`src/rtl/network_sequencer_pkg.sv`:
```
// Shared definitions for the network run sequencer: mode encodings, FSM states, LFSR constants.
package network_sequencer_pkg;

  typedef logic [2:0] seqStateT;

  localparam logic MODE_TEST  = 1'b0;
  localparam logic MODE_TRAIN = 1'b1;

  localparam seqStateT ST_IDLE     = 3'd0;
  localparam seqStateT ST_ISSUE    = 3'd1;
  localparam seqStateT ST_WAIT_FWD = 3'd2;
  localparam seqStateT ST_WAIT_BWD = 3'd3;
  localparam seqStateT ST_NEXT     = 3'd4;
  localparam seqStateT ST_DONE     = 3'd5;

  localparam logic [7:0] LFSR_SEED = 8'hA5;
  // Taps 8,6,5,4 expressed as bit positions 7,5,4,3.
  localparam logic [7:0] LFSR_TAPS = 8'hB8;

  function automatic logic [7:0] lfsrStep(input logic [7:0] s);
    return {s[6:0], ^(s & LFSR_TAPS)};
  endfunction

endpackage

```
`src/rtl/network_sequencer_seq_counter.sv`:
```
// Up-counter with synchronous clear, enable and a terminal-count flag against a runtime limit.
module seq_counter #(
  parameter int W    = 4,
  parameter bit WRAP = 1'b1
) (
  input  logic         clk,
  input  logic         rstN,
  input  logic         clr,
  input  logic         en,
  input  logic [W-1:0] last,
  output logic [W-1:0] count,
  output logic         tc
);

  assign tc = (count == last);

  // Without WRAP the counter keeps going past last so it can report the final total.
  always_ff @(posedge clk or negedge rstN) begin
    if (!rstN) begin
      count <= '0;
    end else if (clr) begin
      count <= '0;
    end else if (en) begin
      count <= (WRAP && tc) ? '0 : count + W'(1);
    end
  end

endmodule

```
`src/rtl/network_sequencer.sv`:
```
// Run-level controller: issues sample indices, waits for forward/backward tokens, counts epochs.
// Build option SEQ_SHUFFLE_EN scrambles the issued index with an LFSR mask that changes per epoch.
module network_sequencer
  import network_sequencer_pkg::*;
#(
  parameter  int NS = 16,
  parameter  int NE = 4,
  localparam int WS = $clog2(NS),
  localparam int WE = $clog2(NE + 1)
) (
  input  logic          iCLK,
  input  logic          iRST,
  input  logic          iStart,
  input  logic          iMode,
  output logic          oMode,
  output logic          oBusy,
  output logic          oDone,
  output logic          oValid_BM_Sample,
  input  logic          iReady_BM_Sample,
  output logic [WS-1:0] oData_BM_Sample,
  input  logic          iValid_AM_Result,
  output logic          oReady_AM_Result,
  input  logic          iValid_AM_Grad,
  output logic          oReady_AM_Grad,
  output logic          oUpdate,
  output logic [WE-1:0] oEpoch
);

  if (NS < 2) begin : gBadNs
    $error("network_sequencer: NS must be at least 2");
  end

  seqStateT stateReg;
  seqStateT stateNext;
  logic     modeReg;
  logic     updateReg;

  logic [WS-1:0] sample;
  logic          sampleTc;
  logic [WE-1:0] epoch;
  logic [WE-1:0] epochLast;
  logic          epochTc;

  logic startAccept;
  logic epochAdvance;

  assign startAccept  = (stateReg == ST_IDLE) && iStart;
  assign epochAdvance = (stateReg == ST_NEXT) && sampleTc;
  assign epochLast    = (modeReg == MODE_TRAIN) ? WE'(NE - 1) : '0;

  always_comb begin
    stateNext = stateReg;
    case (stateReg)
      ST_IDLE:     if (iStart) stateNext = ST_ISSUE;
      ST_ISSUE:    if (iReady_BM_Sample) stateNext = ST_WAIT_FWD;
      ST_WAIT_FWD: if (iValid_AM_Result)
                     stateNext = (modeReg == MODE_TRAIN) ? ST_WAIT_BWD : ST_NEXT;
      ST_WAIT_BWD: if (iValid_AM_Grad) stateNext = ST_NEXT;
      ST_NEXT:     stateNext = (sampleTc && epochTc) ? ST_DONE : ST_ISSUE;
      ST_DONE:     stateNext = ST_IDLE;
      default:     stateNext = ST_IDLE;
    endcase
  end

  always_ff @(posedge iCLK or negedge iRST) begin
    if (!iRST) begin
      stateReg  <= ST_IDLE;
      modeReg   <= MODE_TEST;
      updateReg <= 1'b0;
    end else begin
      stateReg  <= stateNext;
      updateReg <= (stateReg == ST_WAIT_BWD) && iValid_AM_Grad;
      if (startAccept) modeReg <= iMode;
    end
  end

  seq_counter #(.W(WS), .WRAP(1'b1)) uSampleCnt (
    .clk   (iCLK),
    .rstN  (iRST),
    .clr   (startAccept),
    .en    (stateReg == ST_NEXT),
    .last  (WS'(NS - 1)),
    .count (sample),
    .tc    (sampleTc)
  );

  // Epoch count must land on the full total when the run finishes, so it never wraps.
  seq_counter #(.W(WE), .WRAP(1'b0)) uEpochCnt (
    .clk   (iCLK),
    .rstN  (iRST),
    .clr   (startAccept),
    .en    (epochAdvance),
    .last  (epochLast),
    .count (epoch),
    .tc    (epochTc)
  );

`ifdef SEQ_SHUFFLE_EN
  if ((NS & (NS - 1)) != 0 || NS > 256) begin : gBadShuffleNs
    $error("network_sequencer: shuffling needs NS to be a power of two no larger than 256");
  end

  logic [7:0] lfsrReg;

  always_ff @(posedge iCLK or negedge iRST) begin
    if (!iRST) begin
      lfsrReg <= LFSR_SEED;
    end else if (startAccept) begin
      lfsrReg <= LFSR_SEED;
    end else if (epochAdvance) begin
      lfsrReg <= lfsrStep(lfsrReg);
    end
  end

  // XOR with a fixed mask is a bijection, so each epoch still visits every index once.
  assign oData_BM_Sample = (stateReg == ST_ISSUE) ? (sample ^ lfsrReg[WS-1:0]) : '0;
`else
  assign oData_BM_Sample = (stateReg == ST_ISSUE) ? sample : '0;
`endif

  assign oMode            = modeReg;
  assign oBusy            = (stateReg != ST_IDLE);
  assign oDone            = (stateReg == ST_DONE);
  assign oValid_BM_Sample = (stateReg == ST_ISSUE);
  assign oReady_AM_Result = (stateReg == ST_WAIT_FWD);
  assign oReady_AM_Grad   = (stateReg == ST_WAIT_BWD);
  assign oUpdate          = updateReg;
  assign oEpoch           = epoch;

endmodule

```
`config.mk`:
```
export PLATFORM = asap7
export DESIGN_NAME = network_sequencer
export DESIGN_NICKNAME = d
export VERILOG_FILES = /design/src/rtl/network_sequencer_pkg.sv /design/src/rtl/network_sequencer_seq_counter.sv /design/src/rtl/network_sequencer.sv
export SDC_FILE = /design/constraint.sdc
export NUM_CORES = 1
export LEC_CHECK = 0
export BUFFER_PORTS_ARGS = -buffer_cell BUFx2_ASAP7_75t_R
export CAP_MARGIN = 20
export CELL_PAD_IN_SITES_DETAIL_PLACEMENT = 1
export CELL_PAD_IN_SITES_GLOBAL_PLACEMENT = 1
export CORE_ASPECT_RATIO = 1.2
export CORE_MARGIN = 1
export CORE_UTILIZATION = 30
export CORNER = BC
export DETAILED_ROUTE_END_ITERATION = 6
export HOLD_SLACK_MARGIN = 5.0
export PLACE_DENSITY_LB_ADDON = 0.12
export REMOVE_ABC_BUFFERS = 1
export SLEW_MARGIN = 20
export SYNTH_ARGS = -nofsm -noshare
export SYNTH_HDL_FRONTEND = slang
export SYNTH_SLANG_ARGS = --single-unit
export TNS_END_PERCENT = 5
```
`constraint.sdc`:
```
# times in ps, capacitances in fF
create_clock -name iCLK -period 270 [get_ports iCLK]
set_input_delay 27 -clock iCLK [delete_from_list [all_inputs] [get_ports iCLK]]
set_output_delay 27 -clock iCLK [all_outputs]
set_load 2 [all_outputs]
```
# After elaboration in Yosys (flattened, before gate mapping)
# Cells that the tools add are included.
classes:
  multipliers: 0
  bitwise: 0
  addsub: 2
  muxes: 14
  n_shift: 0
  n_lt_le_gt_ge: 0
  reduce_logical: 9
  div: 0
  eq_ne: 11
ops:
  columns: ["operator", "count"]
  rows:
  - ["$mux 3", 8]
  - ["$mux 4", 4]
  - ["$pmux 3 s5", 1]
  - ["$eq 3x2->1 const B", 2]
  - ["$eq 3x3->1 const B", 2]
  - ["$ne 2x2->1 const B", 3]
  - ["$add 4x1->4 const B", 1]
  - ["$eq 4x4->1 const B", 1]
  - ["$logic_and 1x1->1", 4]
  - ["$reduce_and 4->1", 1]
  - ["$reduce_bool 2->1", 2]
  - ["$add 3x1->3 const B", 1]
  - ["$eq 3x1->1 const B", 1]
  - ["$eq 3x2->1", 1]
  - ["$logic_not 3->1", 1]
  - ["$reduce_bool 3->1", 1]
  - ["$mux 2", 1]
  - ["$ne 2x1->1 const B", 1]
word_totals:
  memories: 0
  mem_bits_ro: 0
  ramBits: 0
  inputBits: 7
  latchBits: 0
  register_bits: 12
  elab_cells: 41

# Depth between registers and ports, before layout
depth:
  ltp_word: 5
  mapped_depth: 5
  ltp_nobuf: 4

# Modules after synthesis
# A second synthesis with hierarchy kept.
hier_totals:
  hier_cells: 103
  hier_area_um2: 12.787
by_module_without_submodules:
  columns: ["mod", "cells_per_inst", "seq_area_each_um2", "instances", "area_per_inst_um2"]
  rows:
  - ["network_sequencer", 48, 1.895, 1, 5.438]
  - ["seq_counter (uSampleCnt)", 34, 1.516, 1, 4.301]
  - ["seq_counter (uEpochCnt)", 21, 1.137, 1, 3.047]

# Worst setup path after synthesis
# Ideal clock, no wire load.
synth_timing:
  kind: "reg2reg"
  from: "register uSampleCnt.count[1]"
  to: "register uEpochCnt.count[2]"
  path_stages_with_launch: 5
  setup_ps: 14.6
  n_path_buf: 0
  setup_slack_ps: 96.9
  arrival_ps: 158.5
  path_cell_list: "DFFASRHQNx1 OR4x1 OR5x1 XNOR2x1 AND2x4"
synth_via:
  elab_chain_len: 3
synth_lines:
  columns: ["element", "line", "source"]
  rows:
  - ["start, declared", "network_sequencer_seq_counter.sv:11", "output logic [W-1:0] count,"]
  - ["start signal, assigned", "network_sequencer_seq_counter.sv:24", "count <= (WRAP && tc) ? '0 : count + W'(1);"]
  - ["$eq 4x4->1", "network_sequencer_seq_counter.sv:15", "assign tc = (count == last);"]
  - ["$logic_and 1x1->1", "network_sequencer.sv:48", "assign epochAdvance = (stateReg == ST_NEXT) && sampleTc;"]
  - ["$reduce_bool 2->1 (no line)", null, null]
  - ["end signal, assigned", "network_sequencer_seq_counter.sv:24", null]
  - ["end, declared", "network_sequencer_seq_counter.sv:11", null]
# Every way passes these cells.
# A chain may end at the register's enable or synchronous reset.

# Final worst setup path
layout_timing:
  from: "register stateReg[1]"
  to: "output oData_BM_Sample[0]"
layout_via:
  elab_chain_len: 2
layout_lines:
  columns: ["element", "line", "source"]
  rows:
  - ["start, declared", "network_sequencer.sv:33", "seqStateT stateReg;"]
  - ["start signal, assigned", "network_sequencer.sv:71", "stateReg <= stateNext;"]
  - ["$eq 3x1->1", "network_sequencer.sv:118", "assign oData_BM_Sample = (stateReg == ST_ISSUE) ? sample : '0;"]
  - ["$mux 4", "network_sequencer.sv:118", null]
  - ["end, declared", "network_sequencer.sv:20", "output logic [WS-1:0] oData_BM_Sample,"]
# Every way passes these cells.

==> summary.txt <==
Outcome
  – Status: finished clean

Critical path
  – Crit. End Element: output pin
  – Flop2flop setup slack: 87 ps
  – Critical path arrival: 193 ps
  – Worst-path cell chain: INVx1 > OR3x1 > NOR2x1 > BUFx2
  – R2R depth: 4
  – Max incr delay on CP: 69 ps
  – CP Buf/Inv Count: 2
  – Slowest cell on the critical path: DFFASRHQNx1
  – Critical path type: flip-flop to output pin
  – Critical Path RT: 243 ps
  – R2r startpoint: stateReg[1]$_DFFE_PN0P_
  – Maximum fanout along the worst path: 12
  – CP delay by family, top: flip-flops
  – Worst r2r dst: uEpochCnt.count[2]$_DFFE_PN0P_
  – Startpoint types: flip-flop

CTS
  – Max Buffers Root-to-Sink: 2
  – Clock buffer count from CTS: 3
  – Clk slew on worst S/H paths: 16 ps
  – # clock sinks: 12
  – Post-CTS Setup Bufs: 0
  – # resized after CTS: 0
  – CTS root buf: BUFx2
  – Hold_buf cts: 1
  – Htree depth: 1
  – TritonCTS clock tree: built
  – Worst-Skew Late Latency: 30 ps

Floorplan
  – Rows: 24
  – Die width: 7.61 µm
  – Full die area: 66.5 µm²
  – # IOs: 21
  – Core area: 36.0 µm²
  – Die H: 8.74 µm
  – Starting Density: 0.315

Global route
  – Vias in the first global route: 890
  – First-pass GRT wire length: 414 µm
  – Total gr overflow: 0
  – Largest net degree at the start of global routing: 13
  – GRT Total Usage: 0.0491

Logic synthesis
  – Sequential area share after synthesis: 0.401
  – Instance count of the mapped netlist: 90
  – Unique cell type count in the Yosys netlist: 23
  – Post-synthesis register bit count: 12
  – Syn Std Cell Area: 11.3 µm²
  – Syn Area/Cell: 0.126 µm²
  – Syn. warnings: 1

Detailed routing
  – WL final: 243 µm
  – DRT antenna net count: 0
  – DR iter-0 viols: 23
  – # DRC: 0
  – Routed vias: 871
  – Routed wire per std cell: 1.44 µm
  – Detailed Routing Iterations Pass 1: 2
  – Drt via density: 5.15

Place
  – Post-DP HPWL: 189 µm
  – Placed Cells: 165
  – Input/output buffers: 20
  – Gpl congestion: 0.497
  – Pre-CTS setup slack: 83.6 ps

Final layout
  – Non-filler cells, final: 169
  – Final-stage net count: 130
  – ANT cells: 0
  – P&R area growth vs syn: 28.8%
  – FILL cells: 256
  – Flip-flop and latch area: 4.55 µm²
  – Multi-input gate area: 5.73 µm²
  – Share of layout cells above drive strength 1: 0.314

Hold path
  – HP Class: input port to flip-flop
  – Hold Path Sink: oUpdate$_DFF_PN0_
  – Worst Hold Launch: iValid_AM_Grad
  – Hold Path Cell Cnt: 2

Timing
  – Fin crit period: 220 ps
  – Final setup TNS: 0 ps
  – Final setup violation count: 0
  – Max-slew violations: 0
  – Setup WS post-layout: 50.2 ps
  – Clock Skew: 1.51 ps
  – Rel. slew slack: 0.788
  – Max frequency: 4550 MHz
  – Final Hold Fails: 0
  – RSZ-0062 raised after global routing: false
  – Slew of the pin with the lowest slew margin: 67.9 ps
  – Final Cycle Share: 0.814

Power
  – Leakage: 6.74 nW
  – Total power divided by cell area: 22,700 mW/mm²
  – Max VDD drop: 0.00670 V

Run
  – MaxCap Viol Count: 0
==> cell usage in the layout, fill, tap and decap left out, drive strengths merged, types with 2 or more instances in the layout <==
cell type,n
NOR2,6
OR3,7
BUF,24
AND2,7
AO21,5
DFFASRHQN,12
OR4,3
AND3,6
OA211,3
TIEHI,12
INV,15
OR2,2
OAI21,5
NAND2,6
AOI21,3
==> registers in the layout, summed over array words and instances, names as in the netlist <==
name	count
oMode	1
oUpdate	1
uSampleCnt.count	4
uEpochCnt.count	3
stateReg	3
==> cell usage after synthesis <==
| master | n | area (µm²) |
|---|---|---|
| INVx1 | 15 | 0.656 |
| DFFASRHQNx1 | 12 | 4.55 |
| OR3x1 | 7 | 0.612 |
| AND2x2 | 6 | 0.525 |
| AND3x1 | 6 | 0.525 |
| NAND2x1 | 6 | 0.525 |
| NOR2x1 | 6 | 0.525 |
| AO21x1 | 5 | 0.437 |
| OAI21x1 | 5 | 0.583 |
| AOI21x1 | 3 | 0.350 |
| BUFx2 | 3 | 0.219 |
| OA211x2 | 3 | 0.350 |
| OR2x2 | 2 | 0.175 |
| OR4x1 | 2 | 0.204 |
| AND2x4 | 1 | 0.146 |
| AND5x1 | 1 | 0.117 |
| AO221x1 | 1 | 0.146 |
| BUFx6f | 1 | 0.146 |
| OA21x2 | 1 | 0.102 |
| OR4x2 | 1 | 0.117 |
| OR5x1 | 1 | 0.117 |
| TIEHIx1 | 1 | 0.0437 |
| XNOR2x1 | 1 | 0.175 |
==> stage by stage <==
stage | util | power (mW) | cell area, µm² | hold WS (ps)
3_5_place_dp | 0.397 | 0.298 | 14.3 | 31.3
4_1_cts | 0.405 | 0.335 | 14.6 | 8.25
2_1_floorplan | - | 0.254 | 11.5 | 10.1
3_3_place_gp | 0.397 | 0.298 | 14.3 | 31.4
6_report | 0.405 | 0.332 | 14.6 | 9.39
5_1_grt | 0.405 | 0.348 | 14.6 | 7.89
==> metal layers <==
metal / routed length (µm) / track usage / part of all wire / up-vias
M1: - / - / - / 347
M7: 0 / 0 / 0 / -
M2: 97 / 0.109 / 0.40 / 469
M4: 20 / 0.0179 / 0.082 / 11
M3: 114 / 0.0922 / 0.47 / 44
M6: 0 / 0 / 0 / 0
M5: 11 / 0.0223 / 0.045 / 0
==> worst reg2reg max path, stage delays in order (launching register included) <==
cell and delay [ps]:
DFFASRHQNx1 69, NAND2x1 29, OR5x1 44, XNOR2x1 12, AND2x4 15
==> area by class of cell <==
class                   instances  area share
clock buffers                   3      0.0150
inverters                      15      0.0449
multi-input cells              58       0.392
flip-flops and latches         12       0.311
well taps                      48      0.0958
tie cells                      12      0.0359
repair buffers                 21       0.105
==> where the power goes <==
part           switching [mW]  leakage (nW)  internal, mW
Clock                  0.0215         0.130        0.0151
Combinational          0.0959          5.35        0.0835
Sequential             0.0400          1.26        0.0760
==> how the worst max path moves through the flow <==
stage / start / end / slack, ps / cells past startpoint
2_1_floorplan: uSampleCnt.count[0]$_DFFE_PN0P_ / uEpochCnt.count[2]$_DFFE_PN0P_ / 96 / 4
3_3_place_gp: stateReg[1]$_DFFE_PN0P_ / oData_BM_Sample[0] / 83 / 4
3_5_place_dp: stateReg[1]$_DFFE_PN0P_ / oData_BM_Sample[0] / 84 / 4
4_1_cts: stateReg[1]$_DFFE_PN0P_ / oData_BM_Sample[0] / 48 / 4
5_1_grt: stateReg[2]$_DFFE_PN0P_ / oData_BM_Sample[0] / 41 / 4
6_report: stateReg[1]$_DFFE_PN0P_ / oData_BM_Sample[0] / 50 / 4
==> cell families (layout without fill, tap and decap cells) <==
kind of cell              Yosys count  after routing  synth area share
xor gates and xnor gates            1              1            0.0154
other                               1             12           0.00386
buffers and inverters              19             39            0.0900
AOI/OAI and AO/OA                  18             18             0.174
and+or+nand+nor                    39             39             0.316
DFF                                12             12             0.401
Note: power is estimated with default switching activity, not from simulation.
